The PDK used here is ASAP7 with modified .lib files: the timing, capacitance and power values were changed, while the .lef, .gds and wire RC files are unchanged. All results below are for the modified .lib, and differ from what the original PDK gives.

## config.mk

```make
export PLATFORM = asap7
export DESIGN_NAME = input_port_ctrl
export DESIGN_NICKNAME = d
export VERILOG_FILES = /design/src/rtl/noc_pkg.sv /design/src/rtl/xy_route.sv /design/src/rtl/input_port_ctrl.sv
export SDC_FILE = /design/constraint.sdc
export NUM_CORES = 1
export LEC_CHECK = 0
export BC_NLDM_LIB_FILES = /design/modified/asap7sc7p5t_AO_RVT_FF_nldm_211120.lib /design/modified/asap7sc7p5t_INVBUF_RVT_FF_nldm_220122.lib /design/modified/asap7sc7p5t_OA_RVT_FF_nldm_211120.lib /design/modified/asap7sc7p5t_SIMPLE_RVT_FF_nldm_211120.lib /design/modified/asap7sc7p5t_SEQ_RVT_FF_nldm_220123.lib
export BUFFER_PORTS_ARGS = -buffer_cell BUFx2_ASAP7_75t_R
export CORE_MARGIN = 2.5
export CORE_UTILIZATION = 62
export CORNER = BC
export CTS_CLUSTER_DIAMETER = 5
export DETAILED_ROUTE_END_ITERATION = 8
export PLACE_DENSITY = 0.83
export SYNTH_ARGS = -nofsm -noshare
export SYNTH_HDL_FRONTEND = slang
export SYNTH_HIERARCHICAL = 1
export SYNTH_MINIMUM_KEEP_SIZE = 0
export SYNTH_SLANG_ARGS = --single-unit
```

## constraint.sdc

```tcl
# times in ps, capacitances in fF
create_clock -name clk_i -period 438 [get_ports clk_i]
set_input_delay 21.9 -clock clk_i [delete_from_list [all_inputs] [get_ports clk_i]]
set_output_delay 21.9 -clock clk_i [all_outputs]
set_load 1 [all_outputs]
```

## src/rtl/noc_pkg.sv

```systemverilog
// Shared NoC definitions: flit type codes, route bit positions, port FSM states.
package noc_pkg;

    localparam int ROUTE_W  = 5;
    localparam int RT_LOCAL = 0;
    localparam int RT_N     = 1;
    localparam int RT_E     = 2;
    localparam int RT_S     = 3;
    localparam int RT_W     = 4;

    typedef enum logic [1:0] {
        FLIT_BODY   = 2'b00,
        FLIT_TAIL   = 2'b01,
        FLIT_HEAD   = 2'b10,
        FLIT_SINGLE = 2'b11
    } flit_type_e;

    typedef enum logic {
        ST_IDLE   = 1'b0,
        ST_PACKET = 1'b1
    } port_state_e;

    // Flit opens a packet and carries destination coordinates.
    function automatic logic starts_packet(input flit_type_e t);
        return (t == FLIT_HEAD) || (t == FLIT_SINGLE);
    endfunction

    // Flit closes a packet.
    function automatic logic ends_packet(input flit_type_e t);
        return (t == FLIT_TAIL) || (t == FLIT_SINGLE);
    endfunction

endpackage

```

## src/rtl/xy_route.sv

```systemverilog
// Dimension-ordered (X first, then Y) route computation to a one-hot port vector.
module xy_route import noc_pkg::*; #(
    parameter int COORD_WIDTH = 2,
    parameter int X_ID        = 0,
    parameter int Y_ID        = 0
) (
    input  logic [COORD_WIDTH-1:0] dst_x,
    input  logic [COORD_WIDTH-1:0] dst_y,
    output logic [ROUTE_W-1:0]     route
);

    localparam logic [COORD_WIDTH-1:0] X_C = X_ID[COORD_WIDTH-1:0];
    localparam logic [COORD_WIDTH-1:0] Y_C = Y_ID[COORD_WIDTH-1:0];

    // Resolve X offset first; only an aligned X lets Y decide.
    always_comb begin
        route = {ROUTE_W{1'b0}};
        if (dst_x > X_C) begin
            route[RT_E] = 1'b1;
        end else if (dst_x < X_C) begin
            route[RT_W] = 1'b1;
        end else if (dst_y > Y_C) begin
            route[RT_N] = 1'b1;
        end else if (dst_y < Y_C) begin
            route[RT_S] = 1'b1;
        end else begin
            route[RT_LOCAL] = 1'b1;
        end
    end

endmodule

```

## src/rtl/input_port_ctrl.sv

```systemverilog
// Router input port: pulls flits from an upstream FIFO into a 2-entry buffer,
// filters protocol errors and presents flits with their XY route to the crossbar.
// Optional macro INPUT_PORT_PKT_CNT_EN adds a 16-bit delivered-packet counter.
module input_port_ctrl import noc_pkg::*; #(
    parameter int DATA_WIDTH  = 8,
    parameter int COORD_WIDTH = 2,
    parameter int X_ID        = 0,
    parameter int Y_ID        = 0
) (
    input  logic                  clk_i,
    input  logic                  rst_ni,
    input  logic                  fifo_empty_i,
    input  logic [DATA_WIDTH-1:0] fifo_data_i,
    output logic                  fifo_rd_en_o,
    output logic [DATA_WIDTH-1:0] flit_o,
    output logic                  valid_o,
    input  logic                  ready_i,
    output logic [ROUTE_W-1:0]    route_o,
`ifdef INPUT_PORT_PKT_CNT_EN
    output logic [15:0]           pkt_cnt_o,
`endif
    output logic                  err_o
);

    // Registered state
    logic                  run_r;
    logic                  rd_pend_r;
    logic [1:0]            cnt_r;
    logic [DATA_WIDTH-1:0] buf_data_r  [2];
    logic [ROUTE_W-1:0]    buf_route_r [2];
    port_state_e           state_r;
    port_state_e           shadow_r;
    logic [ROUTE_W-1:0]    route_lat_r;
    logic [ROUTE_W-1:0]    route_out_r;
    logic                  valid_r;
    logic                  err_r;

    // Next-state / combinational signals
    logic                  pop_s;
    logic [1:0]            occ_s;
    logic                  rd_en_s;
    flit_type_e            cap_type_s;
    flit_type_e            head_type_s;
    flit_type_e            new_head_type_s;
    logic [ROUTE_W-1:0]    cap_route_s;
    logic                  cap_keep_s;
    logic                  cap_err_s;
    port_state_e           shadow_s;
    logic [1:0]            cnt_v_s;
    logic [1:0]            cnt_s;
    logic [DATA_WIDTH-1:0] buf_data_s  [2];
    logic [ROUTE_W-1:0]    buf_route_s [2];
    port_state_e           state_s;
    logic [ROUTE_W-1:0]    route_lat_s;
    logic [ROUTE_W-1:0]    route_out_s;

    // Route is computed on the incoming read data so each buffered head carries it.
    xy_route #(
        .COORD_WIDTH (COORD_WIDTH),
        .X_ID        (X_ID),
        .Y_ID        (Y_ID)
    ) u_xy_route (
        .dst_x (fifo_data_i[2*COORD_WIDTH-1:COORD_WIDTH]),
        .dst_y (fifo_data_i[COORD_WIDTH-1:0]),
        .route (cap_route_s)
    );

    // Read strobe: space left after counting held entries, the read in flight and this cycle's pop.
    always_comb begin
        pop_s   = (cnt_r != 2'd0) && ready_i;
        occ_s   = cnt_r + {1'b0, rd_pend_r} - {1'b0, pop_s};
        rd_en_s = run_r && !fifo_empty_i && (occ_s < 2'd2);
    end

    // Capture-side packet tracker: drops stray BODY/TAIL and flags misplaced heads.
    always_comb begin
        cap_type_s = flit_type_e'(fifo_data_i[DATA_WIDTH-1:DATA_WIDTH-2]);
        cap_keep_s = 1'b0;
        cap_err_s  = 1'b0;
        shadow_s   = shadow_r;
        if (rd_pend_r) begin
            case (shadow_r)
                ST_IDLE: begin
                    case (cap_type_s)
                        FLIT_HEAD:   begin cap_keep_s = 1'b1; shadow_s = ST_PACKET; end
                        FLIT_SINGLE: begin cap_keep_s = 1'b1; end
                        default:     begin cap_err_s  = 1'b1; end
                    endcase
                end
                ST_PACKET: begin
                    cap_keep_s = 1'b1;
                    case (cap_type_s)
                        FLIT_HEAD:   begin cap_err_s = 1'b1; end
                        FLIT_SINGLE: begin cap_err_s = 1'b1; shadow_s = ST_IDLE; end
                        FLIT_TAIL:   begin shadow_s  = ST_IDLE; end
                        default:     begin shadow_s  = ST_PACKET; end
                    endcase
                end
                default: begin
                    shadow_s = ST_IDLE;
                end
            endcase
        end else begin
            shadow_s = shadow_r;
        end
    end

    // Buffer update: pop shifts entry 1 forward, kept capture appends behind the survivors.
    always_comb begin
        buf_data_s[0]  = buf_data_r[0];
        buf_data_s[1]  = buf_data_r[1];
        buf_route_s[0] = buf_route_r[0];
        buf_route_s[1] = buf_route_r[1];
        if (pop_s) begin
            buf_data_s[0]  = buf_data_r[1];
            buf_route_s[0] = buf_route_r[1];
            cnt_v_s        = cnt_r - 2'd1;
        end else begin
            cnt_v_s = cnt_r;
        end
        if (cap_keep_s) begin
            case (cnt_v_s)
                2'd0: begin
                    buf_data_s[0]  = fifo_data_i;
                    buf_route_s[0] = cap_route_s;
                end
                default: begin
                    buf_data_s[1]  = fifo_data_i;
                    buf_route_s[1] = cap_route_s;
                end
            endcase
            cnt_s = cnt_v_s + 2'd1;
        end else begin
            cnt_s = cnt_v_s;
        end
    end

    // Output FSM and route selection for the flit that will sit at the head next cycle.
    always_comb begin
        head_type_s     = flit_type_e'(buf_data_r[0][DATA_WIDTH-1:DATA_WIDTH-2]);
        new_head_type_s = flit_type_e'(buf_data_s[0][DATA_WIDTH-1:DATA_WIDTH-2]);
        state_s         = state_r;
        route_lat_s     = route_lat_r;
        if (pop_s) begin
            case (head_type_s)
                FLIT_HEAD:   begin state_s = ST_PACKET; route_lat_s = buf_route_r[0]; end
                FLIT_SINGLE: begin state_s = ST_IDLE; end
                FLIT_TAIL:   begin state_s = ST_IDLE; end
                default:     begin state_s = state_r; end
            endcase
        end else begin
            state_s = state_r;
        end
        if ((cnt_s != 2'd0) && starts_packet(new_head_type_s)) begin
            route_out_s = buf_route_s[0];
        end else if (state_s == ST_PACKET) begin
            route_out_s = route_lat_s;
        end else begin
            route_out_s = {ROUTE_W{1'b0}};
        end
    end

    // State registers; reset discards the buffer, the in-flight read and any partial packet.
    always_ff @(posedge clk_i or negedge rst_ni) begin
        if (!rst_ni) begin
            run_r          <= 1'b0;
            rd_pend_r      <= 1'b0;
            cnt_r          <= 2'd0;
            buf_data_r[0]  <= {DATA_WIDTH{1'b0}};
            buf_data_r[1]  <= {DATA_WIDTH{1'b0}};
            buf_route_r[0] <= {ROUTE_W{1'b0}};
            buf_route_r[1] <= {ROUTE_W{1'b0}};
            state_r        <= ST_IDLE;
            shadow_r       <= ST_IDLE;
            route_lat_r    <= {ROUTE_W{1'b0}};
            route_out_r    <= {ROUTE_W{1'b0}};
            valid_r        <= 1'b0;
            err_r          <= 1'b0;
        end else begin
            run_r          <= 1'b1;
            rd_pend_r      <= rd_en_s;
            cnt_r          <= cnt_s;
            buf_data_r[0]  <= buf_data_s[0];
            buf_data_r[1]  <= buf_data_s[1];
            buf_route_r[0] <= buf_route_s[0];
            buf_route_r[1] <= buf_route_s[1];
            state_r        <= state_s;
            shadow_r       <= shadow_s;
            route_lat_r    <= route_lat_s;
            route_out_r    <= route_out_s;
            valid_r        <= (cnt_s != 2'd0);
            err_r          <= cap_err_s;
        end
    end

`ifdef INPUT_PORT_PKT_CNT_EN
    logic [15:0] pkt_cnt_r;

    // Count packets as their closing flit is accepted; wraps naturally at 16 bits.
    always_ff @(posedge clk_i or negedge rst_ni) begin
        if (!rst_ni) begin
            pkt_cnt_r <= 16'd0;
        end else if (pop_s && ends_packet(head_type_s)) begin
            pkt_cnt_r <= pkt_cnt_r + 16'd1;
        end else begin
            pkt_cnt_r <= pkt_cnt_r;
        end
    end

    assign pkt_cnt_o = pkt_cnt_r;
`endif

    assign fifo_rd_en_o = rd_en_s;
    assign flit_o       = buf_data_r[0];
    assign valid_o      = valid_r;
    assign route_o      = route_out_r;
    assign err_o        = err_r;

endmodule

```

## asap7_excerpts/config.mk

```make
# From asap7/config.mk (excerpt)
# The design's config.mk overrides what is set with ?=.
export DONT_USE_CELLS          = *x1p*_ASAP7* *xp*_ASAP7*
export DONT_USE_CELLS          += SDF* ICG*
export PLACE_DENSITY ?= 0.60
export MIN_ROUTING_LAYER       ?= M2
export MIN_CLK_ROUTING_LAYER   ?= M4
export MAX_ROUTING_LAYER       ?= M7
```

## asap7_excerpts/tech.lef

```lef
# From asap7/lef/asap7_tech_1x_201209.lef (excerpt)
LAYER M1
  TYPE ROUTING ;
  DIRECTION VERTICAL ;
  PITCH 0.036 ;
  WIDTH 0.018 ;
END M1
LAYER M2
  TYPE ROUTING ;
  DIRECTION HORIZONTAL ;
  WIDTH 0.018 ;
  PITCH 0.045 0.036 ;
END M2
LAYER M3
  TYPE ROUTING ;
  DIRECTION VERTICAL ;
  PITCH 0.036 ;
  WIDTH 0.018 ;
END M3
LAYER M4
  TYPE ROUTING ;
  DIRECTION HORIZONTAL ;
  PITCH 0.048 ;
  WIDTH 0.024 ;
END M4
LAYER M5
  TYPE ROUTING ;
  DIRECTION VERTICAL ;
  PITCH 0.048 ;
  WIDTH 0.024 ;
END M5
LAYER M6
  TYPE ROUTING ;
  DIRECTION HORIZONTAL ;
  PITCH 0.064 ;
  WIDTH 0.032 ;
END M6
LAYER M7
  TYPE ROUTING ;
  DIRECTION VERTICAL ;
  PITCH 0.064 ;
  WIDTH 0.032 ;
  TYPE ROUTING ;
  DIRECTION VERTICAL ;
END M7
# From asap7/lef/asap7sc7p5t_28_R_1x_220121a.lef (excerpt)
SITE asap7sc7p5t
  CLASS CORE ;
  SIZE 0.054 BY 0.270 ;
END asap7sc7p5t
```

## asap7_excerpts/setRC.tcl

```tcl
# From asap7/setRC.tcl (excerpt)
# Resistance in kohm and capacitance in fF, per um of wire. Final timing uses extracted values instead.
set_layer_rc -layer M2 -resistance 4.62311E-02 -capacitance 1.84542E-01
set_layer_rc -layer M3 -resistance 3.63251E-02 -capacitance 1.53955E-01
set_layer_rc -layer M4 -resistance 2.03083E-02 -capacitance 1.89434E-01
set_layer_rc -layer M5 -resistance 1.93005E-02 -capacitance 1.71593E-01
set_layer_rc -layer M6 -resistance 1.18619E-02 -capacitance 1.76146E-01
set_layer_rc -layer M7 -resistance 1.25311E-02 -capacitance 1.47030E-01
set_wire_rc -signal -resistance 3.23151E-02 -capacitance 1.73323E-01
set_wire_rc -clock -resistance 5.13971E-02 -capacitance 1.44549E-01
```

## asap7_excerpts/modified/cells.lib

```liberty
/* modified .lib: these are not the original PDK's values */
/* An excerpt, not the whole library; the values are the modified ones that the flow read. It holds,
   for a selection of cell families, the type with the most total area after synthesis (run 1). It
   also covers part of the worst setup path after synthesis (run 1). Some of that path's arcs have
   their delay table, with only the index points near the path's slews and loads. Where several
   tables fit an arc's edges, the slowest sets its delay; tables that set no delay on this path are
   left out. Further tables are examples, with their first few index points only. All files have the
   units and conditions of the first. Everything else is left out. */
/* /design/modified/asap7sc7p5t_AO_RVT_FF_nldm_211120.lib (modified) */
library (asap7sc7p5t_AO_RVT_FF_nldm_211120) {
  delay_model : table_lookup;
  capacitive_load_unit (1,ff);
  leakage_power_unit : "1pW";
  time_unit : "1ps";
  voltage_unit : "1V";
  input_threshold_pct_fall : 50;
  input_threshold_pct_rise : 50;
  nom_voltage : 0.77;
  output_threshold_pct_fall : 50;
  output_threshold_pct_rise : 50;
  slew_lower_threshold_pct_fall : 10;
  slew_lower_threshold_pct_rise : 10;
  slew_upper_threshold_pct_fall : 90;
  slew_upper_threshold_pct_rise : 90;
  lu_table_template (delay_template_7x7_x1) {
    variable_1 : input_net_transition;
    variable_2 : total_output_net_capacitance;
  }
  power_lut_template (power_template_7x7_x1) {
    variable_1 : input_transition_time;
    variable_2 : total_output_net_capacitance;
  }
  cell (AO21x1_ASAP7_75t_R) {
    area : 0.08748;
    leakage_power () {
      value : 51.6695;
    }
    pin (Y) {
      direction : output;
      function : "(A1 * A2) + (B)";
      max_capacitance : 46.08;
      timing () {
        related_pin : "B";
        timing_sense : positive_unate;
        timing_type : combinational;
        when : "(!A1 * A2)";
        cell_fall (delay_template_7x7_x1) {
          index_1 ("5, 10, 20");
          index_2 ("2.88, 5.76, 11.52");
          values ( \
            "24.9439, 33.1765, 49.1215", \
            "26.2593, 34.5044, 50.4577", \
            "28.7976, 37.0467, 52.9868" \
          );
        }
      }
      internal_power () {
        related_pin : "B";
        when : "(!A1 * !A2)";
        rise_power (power_template_7x7_x1) {
          index_1 ("5, 10, 20");
          index_2 ("0.72, 1.44");
          values ( \
            "0.125809, 0.131727", \
            "0.119768, 0.124638", \
            "0.116231, 0.120646" \
          );
        }
      }
    }
    pin (A1) {
      direction : input;
      capacitance : 0.539407;
    }
    pin (A2) {
      direction : input;
      capacitance : 0.551731;
    }
    pin (B) {
      direction : input;
      capacitance : 0.551983;
    }
  }
}
/* /design/modified/asap7sc7p5t_INVBUF_RVT_FF_nldm_220122.lib (modified) */
library (asap7sc7p5t_INVBUF_RVT_FF_nldm_211120) {
  lu_table_template (delay_template_7x7_x1) {
    variable_1 : input_net_transition;
    variable_2 : total_output_net_capacitance;
  }
  cell (BUFx2_ASAP7_75t_R) {
    area : 0.0729;
    leakage_power () {
      value : 36.531;
    }
    pin (Y) {
      direction : output;
      function : "A";
      max_capacitance : 92.16;
    }
    pin (A) {
      direction : input;
      capacitance : 0.55396;
    }
  }
  cell (BUFx3_ASAP7_75t_R) {
    area : 0.08748;
    pin (Y) {
      direction : output;
      function : "A";
      max_capacitance : 92.16;
      timing () {
        related_pin : "A";
        timing_sense : positive_unate;
        timing_type : combinational;
        cell_fall (delay_template_7x7_x1) {
          index_1 ("5, 10, 20, 40");
          index_2 ("2.88, 5.76, 11.52");
          values ( \
            "15.0264, 17.9873, 23.2168", \
            "16.7869, 19.7403, 24.9719", \
            "20.1446, 23.1036, 28.3492", \
            "25.2809, 28.3712, 33.7199" \
          );
        }
      }
    }
    pin (A) {
      direction : input;
      capacitance : 0.665772;
    }
  }
  cell (BUFx6f_ASAP7_75t_R) {
    area : 0.1458;
    pin (Y) {
      direction : output;
      function : "A";
      max_capacitance : 184.32;
      timing () {
        related_pin : "A";
        timing_sense : positive_unate;
        timing_type : combinational;
        cell_fall (delay_template_7x7_x1) {
          index_1 ("10, 20, 40");
          index_2 ("5.76, 11.52");
          values ( \
            "16.3327, 19.3421", \
            "19.7123, 22.6666", \
            "24.6231, 27.7143" \
          );
        }
      }
    }
    pin (A) {
      direction : input;
      capacitance : 1.27983;
    }
  }
  cell (INVx1_ASAP7_75t_R) {
    area : 0.04374;
    leakage_power () {
      value : 16.3081;
    }
    pin (Y) {
      direction : output;
      function : "!A";
      max_capacitance : 46.08;
      timing () {
        related_pin : "A";
        timing_sense : negative_unate;
        timing_type : combinational;
        cell_rise (delay_template_7x7_x1) {
          index_1 ("5, 10, 20");
          index_2 ("0.72, 1.44, 2.88");
          values ( \
            "5.09658, 7.03448, 10.8292", \
            "6.54694, 8.68469, 12.4623", \
            "8.59948, 11.4391, 15.9136" \
          );
        }
      }
    }
    pin (A) {
      direction : input;
      capacitance : 0.540136;
    }
  }
}
/* /design/modified/asap7sc7p5t_OA_RVT_FF_nldm_211120.lib (modified) */
library (asap7sc7p5t_OA_RVT_FF_nldm_211120) {
  lu_table_template (delay_template_7x7_x1) {
    variable_1 : input_net_transition;
    variable_2 : total_output_net_capacitance;
  }
  power_lut_template (power_template_7x7_x1) {
    variable_1 : input_transition_time;
    variable_2 : total_output_net_capacitance;
  }
  cell (OA21x2_ASAP7_75t_R) {
    area : 0.10206;
    leakage_power () {
      value : 55.6447;
    }
    pin (Y) {
      direction : output;
      function : "(A1 * B) + (A2 * B)";
      max_capacitance : 92.16;
      timing () {
        related_pin : "B";
        timing_sense : positive_unate;
        timing_type : combinational;
        when : "(A1 * !A2)";
        cell_rise (delay_template_7x7_x1) {
          index_1 ("5, 10, 20");
          index_2 ("1.44, 2.88, 5.76");
          values ( \
            "14.5985, 16.8943, 20.8352", \
            "15.4248, 17.7192, 21.6603", \
            "17.0384, 19.3296, 23.2738" \
          );
        }
      }
      internal_power () {
        related_pin : "B";
        when : "(!A1 * A2)";
        rise_power (power_template_7x7_x1) {
          index_1 ("5, 10, 20");
          index_2 ("1.44, 2.88");
          values ( \
            "0.238788, 0.249839", \
            "0.232299, 0.242617", \
            "0.227069, 0.234452" \
          );
        }
      }
    }
    pin (A1) {
      direction : input;
      capacitance : 0.482318;
    }
    pin (A2) {
      direction : input;
      capacitance : 0.505822;
    }
    pin (B) {
      direction : input;
      capacitance : 0.49633;
    }
  }
}
/* /design/modified/asap7sc7p5t_SIMPLE_RVT_FF_nldm_211120.lib (modified) */
library (asap7sc7p5t_SIMPLE_RVT_FF_nldm_250407) {
  lu_table_template (delay_template_7x7) {
    variable_1 : input_net_transition;
    variable_2 : total_output_net_capacitance;
  }
  cell (AND3x1_ASAP7_75t_R) {
    area : 0.08748;
    cell_leakage_power : 51.5858;
    leakage_power () {
      value : 51.5858;
    }
    pin (Y) {
      direction : output;
      function : "(A * B * C)";
      max_capacitance : 46.08;
      timing () {
        related_pin : "A";
        timing_sense : positive_unate;
        timing_type : combinational;
        cell_rise (delay_template_7x7) {
          index_1 ("5, 10");
          index_2 ("0.72, 1.44, 2.88");
          values ( \
            "10.4224, 12.1163, 15.0087", \
            "11.2533, 12.9377, 15.8257" \
          );
        }
      }
    }
    pin (A) {
      direction : input;
      capacitance : 0.496525;
    }
    pin (B) {
      direction : input;
      capacitance : 0.46546;
    }
    pin (C) {
      direction : input;
      capacitance : 0.490517;
    }
  }
  cell (NAND2x1_ASAP7_75t_R) {
    area : 0.08748;
    cell_leakage_power : 43.8137;
    leakage_power () {
      value : 43.8137;
    }
    pin (Y) {
      direction : output;
      function : "(!A) + (!B)";
      max_capacitance : 46.08;
      timing () {
        related_pin : "B";
        timing_sense : negative_unate;
        timing_type : combinational;
        cell_rise (delay_template_7x7) {
          index_1 ("20, 40");
          index_2 ("0.72, 1.44, 2.88");
          values ( \
            "9.44343, 12.0696, 16.2289", \
            "12.5299, 15.9706, 21.431" \
          );
        }
      }
    }
    pin (A) {
      direction : input;
      capacitance : 1.17609;
    }
    pin (B) {
      direction : input;
      capacitance : 1.1778;
    }
  }
  cell (NOR2x1_ASAP7_75t_R) {
    area : 0.08748;
    cell_leakage_power : 25.6888;
    leakage_power () {
      value : 25.6888;
    }
    pin (Y) {
      direction : output;
      function : "(!A * !B)";
      max_capacitance : 46.08;
      timing () {
        related_pin : "A";
        timing_sense : negative_unate;
        timing_type : combinational;
        cell_rise (delay_template_7x7) {
          index_1 ("5, 10, 20");
          index_2 ("0.72, 1.44, 2.88");
          values ( \
            "5.56019, 7.10824, 10.136", \
            "6.55892, 8.15638, 11.1993", \
            "7.8456, 9.75021, 13.1314" \
          );
        }
      }
    }
    pin (A) {
      direction : input;
      capacitance : 1.01318;
    }
    pin (B) {
      direction : input;
      capacitance : 1.0269;
    }
  }
  cell (OR2x2_ASAP7_75t_R) {
    area : 0.08748;
    pin (Y) {
      direction : output;
      function : "(A) + (B)";
      max_capacitance : 92.16;
      timing () {
        related_pin : "B";
        timing_sense : positive_unate;
        timing_type : combinational;
        cell_fall (delay_template_7x7) {
          index_1 ("20, 40, 80");
          index_2 ("1.44, 2.88");
          values ( \
            "13.4842, 15.0688", \
            "16.4813, 18.1237", \
            "20.6187, 22.3437" \
          );
        }
      }
    }
    pin (A) {
      direction : input;
      capacitance : 0.631531;
    }
    pin (B) {
      direction : input;
      capacitance : 0.629246;
    }
  }
  cell (OR4x1_ASAP7_75t_R) {
    area : 0.10206;
    cell_leakage_power : 34.828;
    leakage_power () {
      value : 34.828;
    }
    pin (Y) {
      direction : output;
      function : "(A) + (B) + (C) + (D)";
      max_capacitance : 46.08;
    }
    pin (A) {
      direction : input;
      capacitance : 0.722623;
    }
    pin (B) {
      direction : input;
      capacitance : 0.67501;
    }
    pin (C) {
      direction : input;
      capacitance : 0.673567;
    }
    pin (D) {
      direction : input;
      capacitance : 0.693487;
    }
  }
  cell (TIEHIx1_ASAP7_75t_R) {
    area : 0.04374;
    cell_leakage_power : 0.371884;
    leakage_power () {
      value : 0.371884;
    }
    pin (H) {
      direction : output;
      function : "1";
    }
  }
  cell (XOR2x2_ASAP7_75t_R) {
    area : 0.16038;
    cell_leakage_power : 100.941;
    leakage_power () {
      value : 100.941;
    }
    pin (Y) {
      direction : output;
      function : "(A * !B) + (!A * B)";
      max_capacitance : 92.16;
      timing () {
        related_pin : "A";
        timing_sense : non_unate;
        timing_type : combinational;
        cell_rise (delay_template_7x7) {
          index_1 ("5, 10, 20");
          index_2 ("1.44, 2.88, 5.76");
          values ( \
            "29.1039, 32.3611, 37.9059", \
            "30.9526, 34.2151, 39.7587", \
            "34.1678, 37.433, 42.9801" \
          );
        }
      }
    }
    pin (A) {
      direction : input;
      capacitance : 0.746869;
    }
    pin (B) {
      direction : input;
      capacitance : 0.811305;
    }
  }
}
/* /design/modified/asap7sc7p5t_SEQ_RVT_FF_nldm_220123.lib (modified) */
library (asap7sc7p5t_SEQ_RVT_FF_nldm_220123) {
  lu_table_template (delay_template_7x7) {
    variable_1 : input_net_transition;
    variable_2 : total_output_net_capacitance;
  }
  power_lut_template (passive_power_template_7x1) {
    variable_1 : input_transition_time;
  }
  cell (DFFASRHQNx1_ASAP7_75t_R) {
    area : 0.37908;
    leakage_power () {
      value : 80.0818;
    }
    pin (QN) {
      direction : output;
      function : "IQN";
      max_capacitance : 46.08;
      timing () {
        related_pin : "CLK";
        timing_sense : non_unate;
        timing_type : rising_edge;
        cell_fall (delay_template_7x7) {
          index_1 ("5, 10, 20");
          index_2 ("0.72, 1.44, 2.88");
          values ( \
            "40.1746, 44.4848, 51.4323", \
            "41.8601, 46.1757, 53.124", \
            "44.9425, 49.2513, 56.209" \
          );
        }
      }
    }
    pin (CLK) {
      direction : input;
      capacitance : 0.39749;
      internal_power () {
        when : "(!D * !RESETN * !SETN * !QN)";
        rise_power (passive_power_template_7x1) {
          index_1 ("5, 10, 20");
          values ( \
            "0.304395, 0.299991, 0.295725" \
          );
        }
      }
    }
    pin (D) {
      direction : input;
      capacitance : 0.492509;
    }
    pin (RESETN) {
      direction : input;
      capacitance : 0.634298;
    }
    pin (SETN) {
      direction : input;
      capacitance : 0.919923;
    }
    ff (IQN,IQNN) {
      clear : "!SETN";
      clocked_on : "CLK";
      next_state : "!D";
      preset : "!RESETN";
    }
  }
}
```

(results with the modified .lib)
# Cells and area after synthesis (run 1), for the excerpt's cell types
# synth_cells_by_type
cell_type	n	area_um2
DFFASRHQNx1	44	16.680
AO21x1	24	2.100
OA21x2	18	1.837
NAND2x1	14	1.225
INVx1	27	1.181
BUFx2	13	0.948
BUFx6f	5	0.729
AND3x1	7	0.612
BUFx3	4	0.350
XOR2x2	2	0.321
OR4x1	2	0.204
NOR2x1	2	0.175
OR2x2	2	0.175
TIEHIx1	1	0.044
types not in the excerpt (18)	55	6.969
all cells	220	33.549

# Worst setup path after synthesis (run 1), arc by arc
# Ideal clock, no wire load.
# synth_path_start
path_type	flip-flop to flip-flop
launch_clk_at_ps	0.0
# synth_path_arcs
cell_type	pins	edge_in_out	input_slew_ps	fanout	load_fF	cell_delay_ps
DFFASRHQNx1	CLK->QN	rise->fall	0.0	1	1.28	41.8
BUFx6f	A->Y	fall->fall	19.8	7	6.35	19.9
AO21x1	B->Y	fall->fall	10.0	5	3.38	27.7
OR2x2	B->Y	fall->fall	24.1	1	0.67	13.2
BUFx3	A->Y	fall->fall	4.2	8	8.29	20.0
BUFx3	A->Y	fall->fall	18.3	10	9.76	26.2
NAND2x1	B->Y	fall->rise	21.0	1	0.50	8.8
OA21x2	B->Y	rise->rise	11.4	1	0.49	14.1
# synth_path_end
arrival_time_ps	171.8
required_time_ps	422.0
slack_ps	250.2

(results with the modified .lib)
==> summary.txt, run 1 <==
Synth warnings - 33
CTS H-tree depth - 2
f_max - 4440 MHz
Peak VDD IR - 2550 uV
RSZ-0062 raised after global routing - false
CTS tree - done
Ant. Diodes - 0
critical path startpoint category - register
worst-margin pin slew - 129 ps
final wirelength - 607 um
commonest cells in the netlist - DFFASRHQNx1 (44), INVx1 (27), AO21x1 (24)
Die Y-Extent - 12.4 um
cells after synthesis - 220
hold violation count in the final report - 0
clk root buf - BUFx2
dpl cells - 321
setup_tns - 0 ps
Core ar. - 51.2 um2
Initial Util - 0.656
DR WL M3 - 318 um
# rows - 26
Max Root-Sink Buffers - 2
worst-path maximum fanout - 19
hold_sp - fifo_data_i[5]
GPL Wtd Cong - 0.533
Total Routing Usage GR - 0.0505
IO Pins - 28
Seq cells post-synth - 44
top layer in use - M5
Synth Cell Area - 33.5 um2
HP Class - in -> reg
Nets - 300
Worst path max stage delay - 82 ps
top area cells in the synthesized netlist - DFFASRHQNx1 (50%), AO21x1 (6.3%), OA21x2 (5.5%)
Syn Area/Cell - 0.152 um2
final setup fails - 0
first-pass GRT wire length - 993 um
Req. time, crit path - 467 ps
post-DP HPWL - 429 um
M2 wire length - 201 um
clk sinks - 44
Clock Latency Late Sink - 42 ps
GR Overflow Total - 0
Final min period - 225 ps
Fillers - 265
R2R setup slack - 213 ps
Port Buffers - 27
Pwr Total - 0.596 mW
Slew Limit Fails - 0
Layout Skew - 3.08 ps
top-count cell post-synth - DFFASRHQNx1
DR WL/cell - 1.78 um
clock-pin slew on the worst setup and hold paths - 27 ps
Seq/Total Area, Yosys - 0.497
post-synthesis cell type count - 32
Hold Slack - 3.03 ps
Crit. End Element - register
crit path max-delay cell type - DFFASRHQNx1
Die X-Extent - 12.4 um
pin count of the biggest net entering global routing - 45
DRC Markers - 0
vias in the first global route - 2079
WL M4 - 64 um
ANT nets after route - 0
CTS buffer count - 5
area delta synth->final - 14.5%
Synth async-reset ratio - 1.00
CP Data Arrival Time - 254 ps
Max Cap Viol - 0
Critical R2R Launch - cnt_r[0]
Final period util - 0.514
crit-path most repeated cell - AO21x2
initial drt markers - 42
1st-pass router iterations - 4
vias - 2232
Worst R2R End - route_o[2]
Final Util - 0.751
WHS Path Cells - 3
pwr/cell area - 15500 mW/mm2
Min-Delay Endpoint - buf_data_r[5]
prevailing post-synth register cell - DFFASRHQNx1
die area - 153 um2
slew margin rel. - 0.597
Register-to-Register Path Depth - 5
largest area contributor in the netlist - DFFASRHQNx1
post-route insts no fill - 341
CP Cell Sequence - OA21x2 > OA211x2 > AOI211x1 > AO21x2 > AO21x2
Setup CP Type - reg -> reg
leakage power - 8.00 nW
proportion of layout cells with a drive suffix above 1 - 0.332
outcome - finished, final reports clean
routed vias/inst - 6.55
post-synth top area share - 0.497
postcts setup bufs - 0
[placed cells by master, fill, tap and decap left out, types with 2 or more instances in the layout]
master,count
XOR2x2,2
OA211x2,13
AO21x1,24
AND2x2,2
BUFx6f,2
OA21x2,18
AO21x2,5
AOI211x1,8
TIELOx1,2
TIEHIx1,45
OR2x2,2
OR4x1,2
NOR2x1,2
OR3x1,2
OAI21x1,2
AND3x1,7
AOI21x1,7
OA22x2,2
DFFASRHQNx1,44
INVx1,27
AND5x1,5
NAND2x1,14
BUFx2,44
[per-layer routing]
metal / vias to the layer above / track usage
M1: 829 / -
M2: 1219 / 0.103
M3: 157 / 0.105
M4: 27 / 0.0195
M5: 0 / 0.0167
M6: 0 / 0
M7: - / 0
[layout make-up]
| cell class | instances | area [um2] | share of cell area |
|---|---|---|---|
| clock buffer | 8 | 0.831 | 0.0216 |
| inverter | 29 | 1.31 | 0.0342 |
| multi-input combinational | 122 | 13.2 | 0.343 |
| sequential | 44 | 16.7 | 0.434 |
| tap | 52 | 1.52 | 0.0395 |
| tie | 47 | 2.06 | 0.0535 |
| timing repair buffer | 39 | 2.84 | 0.0740 |
[what timing repair did]
item,in CTS,in global routing
hold endpoints to repair,40,0
hold buffers,12,0
gates resized for setup,0,0
[where the power goes]
part / total [mW] / switching, mW / internal [mW] / leakage, nW
clock: 0.0780 / 0.0420 / 0.0361 / 0.265
sequential: 0.265 / 0.0409 / 0.224 / 2.20
combinational: 0.253 / 0.103 / 0.150 / 5.53
total: 0.596 / 0.186 / 0.410 / 8.00
[metrics by stage]
stage	area, um2	setup WS [ps]
final	38.4	213
after global routing	38.4	202
after CTS	38.4	215
after floorplan	35.5	250
after detailed placement	36.7	219
after global placement	36.7	222
[state kept, by name, indices dropped and copies added, names as in the netlist]
| signal | flops |
|---|---|
| buf_data_r | 8 |
| buf_route_r | 10 |
| cnt_r | 2 |
| err_o | 1 |
| flit_o | 8 |
| rd_pend_r | 1 |
| route_lat_r | 5 |
| route_o | 5 |
| run_r | 1 |
| shadow_r | 1 |
| state_r | 1 |
| valid_o | 1 |
[worst max-delay path, delay by kind of cell, from the launching register on]
kind / cells / cell delay [ps]
AO/OA/AOI/OAI: 5 / 128
flip-flops: 1 / 82
[worst max-delay path by stage]
| stage | from | to | slack, ps | depth (start not counted) |
|---|---|---|---|---|
| 4_1_cts | cnt_r[0] | route_o[2] | 215 | 5 |
| 5_1_grt | cnt_r[0] | route_o[4] | 202 | 5 |
| 6_report | cnt_r[0] | route_o[2] | 213 | 5 |
| 3_3_place_gp | cnt_r[0] | route_o[2] | 222 | 5 |
| 3_5_place_dp | cnt_r[0] | route_o[2] | 219 | 5 |
| 2_1_floorplan | rd_pend_r | buf_data_r[0] | 250 | 7 |
[cell families after synthesis]
| kind of cell | after synthesis | synth area share |
|---|---|---|
| compound gates | 81 | 0.271 |
| xor+xnor | 2 | 0.00956 |
| buf+inv | 52 | 0.107 |
| flops | 44 | 0.497 |
| other cells | 2 | 0.00261 |
| simple gates | 39 | 0.113 |
(Power assumes the default switching activity.)
==> inputs of run 2 (changes only) <==
--- a/config.mk
+++ b/config.mk
@@ -8,11 +8,11 @@
 export BC_NLDM_LIB_FILES = /design/modified/asap7sc7p5t_AO_RVT_FF_nldm_211120.lib /design/modified/asap7sc7p5t_INVBUF_RVT_FF_nldm_220122.lib /design/modified/asap7sc7p5t_OA_RVT_FF_nldm_211120.lib /design/modified/asap7sc7p5t_SIMPLE_RVT_FF_nldm_211120.lib /design/modified/asap7sc7p5t_SEQ_RVT_FF_nldm_220123.lib
 export BUFFER_PORTS_ARGS = -buffer_cell BUFx2_ASAP7_75t_R
 export CORE_MARGIN = 2.5
-export CORE_UTILIZATION = 62
+export CORE_UTILIZATION = 53
 export CORNER = BC
 export CTS_CLUSTER_DIAMETER = 5
 export DETAILED_ROUTE_END_ITERATION = 8
-export PLACE_DENSITY = 0.83
+export PLACE_DENSITY = 0.76
 export SYNTH_ARGS = -nofsm -noshare
 export SYNTH_HDL_FRONTEND = slang
 export SYNTH_HIERARCHICAL = 1
==> constraint.sdc (replaced) <==
# times in ps, capacitances in fF
create_clock -name clk_i -period 180 [get_ports clk_i]
set_input_delay 9 -clock clk_i [delete_from_list [all_inputs] [get_ports clk_i]]
set_output_delay 9 -clock clk_i [all_outputs]
set_load 1 [all_outputs]
(results with the modified .lib)
==> summary.txt, run 2 (same netlist as run 1, synthesis figures left out) <==
routed vias/inst - 6.15 (-6.0%)
Setup CP Type - reg -> out
failing checks - setup timing
critical path startpoint category - register
dpl cells - 344 (+7.2%)
Final Util - 0.712 (-0.0391)
Total Routing Usage GR - 0.0498 (-0.000713)
initial drt markers - 43 (+2.4%)
clock-pin slew on the worst setup and hold paths - 26 ps (about the same)
# rows - 28 (+7.7%)
proportion of layout cells with a drive suffix above 1 - 0.422 (+0.0900)
worst-path maximum fanout - 7 (-12)
crit path max-delay cell type - DFFASRHQNx1
GR Overflow Total - 0 (unchanged)
CP Data Arrival Time - 182 ps (-72 ps)
Largest register FFs - 10 (unchanged)
Min-Delay Endpoint - buf_route_r[0]
Die X-Extent - 13.0 um (+4.9%)
post-DP HPWL - 453 um (+5.7%)
Critical R2R Launch - cnt_r[0]
Nets - 345 (+15%)
die area - 168 um2 (+10%)
Layout Skew - 4.17 ps (+1.09 ps)
Max Root-Sink Buffers - 2 (unchanged)
post-route insts no fill - 390 (+14%)
most frequent cells in the layout - BUFx2 (59), TIEHIx1 (45), DFFASRHQNx1 (44)
Clock Latency Late Sink - 43 ps (about the same)
Crit. End Element - primary output
Core ar. - 59.6 um2 (+16%)
WHS Path Cells - 5 (+2)
Final period util - 1.06
CTS tree - done
first-pass GRT wire length - 1080 um (+8.4%)
f_max - 5230 MHz
CP Cell Sequence - BUFx3 > OR3x1 > OA22x2 > AOI211x1 > BUFx3
DRC Markers - 0 (unchanged)
Worst path max stage delay - 52 ps (-30 ps)
vias - 2400 (+7.5%)
worst-margin pin slew - 101 ps (-28.2 ps)
leakage power - 9.66 nW (+21%)
final wirelength - 670 um (+10%)
Register-to-Register Path Depth - 7 (+2)
Pwr Total - 1.49 mW (+150%)
hold_sp - fifo_data_i[1]
clk sinks - 44 (unchanged)
GPL Wtd Cong - 0.581 (+9.0%)
CTS buffer count - 5 (unchanged)
Worst R2R End - route_o[4]
Final min period - 191 ps
area delta synth->final - 26.4%
R2R setup slack - -10 ps (-223 ps)
worst setup margin - -11.1 ps (-224 ps)
Peak VDD IR - 7060 uV (+180%)
Req. time, crit path - 171 ps (-296 ps)
Max Cap Viol - 0 (unchanged)
CTS H-tree depth - 2 (unchanged)
slew margin rel. - 0.685 (+0.0881)
pre-CTS WS - 0.933 ps (-218 ps)
DR WL/cell - 1.72 um (-3.5%)
ANT nets after route - 0 (unchanged)
Initial Util - 0.563 (-0.0927)
Fillers - 327 (+23%)
hold violation count in the final report - 0 (unchanged)
clk root buf - BUFx2
vias in the first global route - 2203 (+6.0%)
Largest Register - buf_route_r
crit-path most repeated cell - BUFx3
Slew Limit Fails - 0 (unchanged)
Port Buffers - 27 (unchanged)
setup_tns - -85.7 ps (-85.7 ps)
HP Class - in -> reg
final setup fails - 14 (+14)
RSZ-0062 raised after global routing - true
pin count of the biggest net entering global routing - 35 (-22%)
pwr/cell area - 35100 mW/mm2 (+130%)
1st-pass router iterations - 4 (unchanged)
most common cell after layout, fill and taps aside - BUFx2
Ant. Diodes - 0 (unchanged)
outcome - complete, but fails checks
IO Pins - 28 (unchanged)
Die Y-Extent - 13.0 um (+4.9%)
==> run 2: changes by cell type in the layout (fill, tap and decap cells not counted) <==
cell | previous run | this run
BUFx2 | 44 | 59
BUFx6f | 2 | 4
OR2x4 | 0 | 1
INVx4 | 0 | 1
OR2x2 | 2 | 1
NAND2x1 | 14 | 15
BUFx3 | 0 | 24
AO21x2 | 5 | 7
OA211x2 | 13 | 14
AO21x1 | 24 | 22
INVx1 | 27 | 28
==> run 2: cell type report <==
| cell class | count | area (um2) | area share |
|---|---|---|---|
| Sequential cell | 44 | 16.7 | 0.393 |
| Multi-Input combinational cell | 124 | 13.4 | 0.317 |
| Timing Repair Buffer | 82 | 6.62 | 0.156 |
| Tie cell | 47 | 2.06 | 0.0485 |
| Tap cell | 56 | 1.63 | 0.0385 |
| Inverter | 29 | 1.31 | 0.0309 |
| Clock buffer | 6 | 0.539 | 0.0127 |
| Clock inverter | 2 | 0.131 | 0.00309 |
==> run 2: where the power goes <==
group | internal [mW] | total [mW] | switching (mW)
logic | 0.415 | 0.698 | 0.283
clock network | 0.0596 | 0.161 | 0.101
registers | 0.545 | 0.629 | 0.0839
==> run 2: stage by stage <==
| stage | hold WS, ps | cell area [um2] |
|---|---|---|
| 3_5_place_dp | 19.3 | 38.5 |
| 5_1_grt | 0.0620 | 42.4 |
| 6_report | 2.12 | 42.4 |
| 2_1_floorplan | -9.59 | 35.7 |
| 3_3_place_gp | 19.5 | 38.5 |
| 4_1_cts | 1.42 | 42.0 |
==> run 2: how the worst max path moves through the flow <==
stage	slack, ps	end	from	depth (start not counted)
6_report	-11	fifo_rd_en_o	cnt_r[0]	5
5_1_grt	-21	fifo_rd_en_o	cnt_r[0]	5
4_1_cts	-12	fifo_rd_en_o	cnt_r[1]	5
3_5_place_dp	0.9	route_o[2]	cnt_r[0]	6
3_3_place_gp	4	route_o[2]	cnt_r[0]	6
2_1_floorplan	0.2	route_o[2]	cnt_r[0]	7
==> run 2: what timing repair did <==
item / CTS / global route
endpoints found under the hold margin: 69 / 0
cloned: 1 / 1
pin swaps: 2 / 9
setup buffers: 5 / 3
endpoints found under the setup margin: 6 / 27
gates resized for setup: 7 / 1
hold buffers: 28 / 0
==> run 2: critical path: cells and delay by family (launching register included) <==
family / cells / cell delay, ps
DFF: 1 / 52
and+or+nand+nor: 1 / 15
AOI/OAI and AO/OA: 2 / 31
buffers and inverters: 2 / 41
==> run 2: routing by layer <==
metal	GRT usage	vias to the layer above	wire, um	share of wire
M2	0.107	1293	225	0.34
M7	0	-	0	0
M3	0.0997	160	335	0.50
M5	0.0153	0	21	0.031
M4	0.0198	24	87	0.13
M1	-	923	-	-
M6	0	0	0	0
==> inputs of run 3 (changes only) <==
--- a/config.mk
+++ b/config.mk
@@ -12,7 +12,9 @@
 export CORNER = BC
 export CTS_CLUSTER_DIAMETER = 5
 export DETAILED_ROUTE_END_ITERATION = 8
-export PLACE_DENSITY = 0.76
+export GPL_ROUTABILITY_DRIVEN = 0
+export MAX_ROUTING_LAYER = M5
+export PLACE_DENSITY = 0.74
 export SYNTH_ARGS = -nofsm -noshare
 export SYNTH_HDL_FRONTEND = slang
 export SYNTH_HIERARCHICAL = 1
(results with the modified .lib)
==> summary.txt, run 3 (same netlist as run 1, synthesis figures left out) <==
ANT nets after route - 0 (unchanged)
die area - 168 um2 (unchanged)
proportion of layout cells with a drive suffix above 1 - 0.421 (-0.000944)
DRC Markers - 0 (unchanged)
GR Overflow Total - 0 (unchanged)
vias - 2420 (+0.83%)
Req. time, crit path - 171 ps (about the same)
hold violation count in the final report - 0 (unchanged)
M2 wire length - 232 um (+3.1%)
Sw Pwr - 0.468 mW (about the same)
WL M4 - 87 um (unchanged)
Seq pwr share - 0.428 (+0.005)
# rows - 28 (unchanged)
Fillers - 311 (-4.9%)
vias in the first global route - 2245 (+1.9%)
Peak VDD IR - 6870 uV (-2.8%)
DR WL M3 - 336 um (+0.30%)
Port Buffers - 27 (unchanged)
Comb power frac - 0.481 (+0.012)
Crit. End Element - primary output
pin count of the biggest net entering global routing - 34 (-2.9%)
Slew Limit Fails - 0 (unchanged)
Pint - 1.01 mW (-1.4%)
Ant. Diodes - 0 (unchanged)
Core ar. - 59.6 um2 (unchanged)
clk root buf - BUFx2
clock-pin slew on the worst setup and hold paths - 26 ps (about the same)
leakage power - 9.71 nW (+0.47%)
slew margin rel. - 0.672 (-0.0133)
post-DP HPWL - 456 um (+0.66%)
pwr/cell area - 34900 mW/mm2 (-0.45%)
1st-pass router iterations - 4 (unchanged)
switch share - 0.318 (+0.00305)
Initial Util - 0.563 (unchanged)
initial drt markers - 58 (+35%)
Clock Latency Late Sink - 42 ps (about the same)
fin area - 42.2 um2 (-0.52%)
RSZ-0062 raised after global routing - true
Pwr Total - 1.47 mW (-0.97%)
Total Routing Usage GR - 0.0656 (+0.0158)
failing checks - setup timing
IO Pins - 28 (unchanged)
area delta synth->final - 25.8%
Final Util - 0.708 (-0.00367)
Placed Area - 38.5 um2 (about the same)
routed vias/inst - 6.27 (+1.9%)
worst setup margin - -10.5 ps (+0.564 ps)
clock network power share - 0.091 (-0.017)
HP Class - in -> async
CTS H-tree depth - 2 (unchanged)
Nets - 343 (-0.58%)
Max Root-Sink Buffers - 2 (unchanged)
Largest Register - buf_route_r
CTS tree - done
f_max - 5250 MHz (+0.30%)
Multi-input gate area - 13.5 um2 (+0.11%)
most frequent cells in the layout - BUFx2 (55), TIEHIx1 (45), DFFASRHQNx1 (44)
final setup fails - 11 (-3)
Setup CP Type - reg -> out
Largest register FFs - 10 (unchanged)
final wirelength - 682 um (+1.8%)
most common cell after layout, fill and taps aside - BUFx2
Final min period - 191 ps (-0.564 ps)
Die X-Extent - 13.0 um (unchanged)
Reg area - 16.7 um2 (unchanged)
DR WL/cell - 1.77 um (+2.8%)
Final period util - 1.06 (-0.00313)
Max Cap Viol - 0 (unchanged)
CTS buffer count - 5 (unchanged)
clk sinks - 44 (unchanged)
outcome - complete, but fails checks
critical path startpoint category - register
Die Y-Extent - 13.0 um (unchanged)
CP Data Arrival Time - 182 ps (about the same)
worst-margin pin slew - 105 ps (+4.24 ps)
worst-path maximum fanout - 7 (unchanged)
Layout Skew - 3.39 ps (-0.780 ps)
first-pass GRT wire length - 1090 um (+1.1%)
## run 3: layout make-up
class                      instances  area share
clock buffer                       5     0.00864
clock inverter                     1     0.00173
inverter                          29      0.0311
multi-input combinational        124       0.319
sequential                        44       0.395
tap                               56      0.0387
tie                               47      0.0487
timing repair buffer              80       0.157
## run 3: stage by stage
| step | cells | TNS, ps | hold slack, ps | worst slack [ps] |
|---|---|---|---|---|
| 3_5_place_dp | 343 | -53.2 | 19.7 | -8.24 |
| 5_1_grt | 386 | -127 | 0.310 | -17.8 |
| 6_report | 386 | -52.2 | 2.55 | -10.5 |
| 3_3_place_gp | 343 | -27.5 | 20.0 | -5.72 |
| 2_1_floorplan | 265 | 0 | -9.59 | 0.214 |
| 4_1_cts | 383 | -37.3 | 1.88 | -10.2 |
## run 3: path summary, 6_finish.rpt
kind,cells past startpoint,slack [ps],endpoint,from
worst max-delay path,5,-11,fifo_rd_en_o,cnt_r[1]
worst min-delay path,3,3,flit_o[1],rst_ni
worst max register to register,6,-9,route_o[0],cnt_r[0]
worst min register to register,1,41,route_lat_r[2],route_lat_r[2]
max in group asynchronous,4,118,buf_data_r[0],rst_ni
min in group clk_i,5,3,buf_route_r[0],fifo_data_i[0]
## run 3: layer usage
| metal | part of all wire | global-route usage |
|---|---|---|
| M2 | 0.34 | 0.106 |
| M3 | 0.49 | 0.102 |
| M4 | 0.13 | 0.0205 |
| M5 | 0.038 | 0.0165 |
| M6 | 0 | - |
| M7 | 0 | - |
## run 3: worst max-delay path, stage by stage, from the launching register on
cell	delay, ps
DFFASRHQNx1	54
BUFx6f	21
OR3x1	15
OA22x2	16
AOI211x1	15
BUFx3	18
## run 3: power by group through the flow
stage	Sequential [mW]	Clock, mW	Combinational, mW
CTS	0.630	0.133	0.703
global placement	0.643	0	0.654
finish	0.631	0.134	0.709
global route	0.640	0.145	0.745
detailed placement	0.645	0	0.658
floorplan	0.633	0	0.564
## run 3: timing repair
action	4_1_cts	5_1_grt
setup buffers	9	2
pin swaps	14	4
hold buffers	23	1
gates resized for setup	4	3
endpoints found under the setup margin	14	27
cloned	2	0
endpoints found under the hold margin	68	1
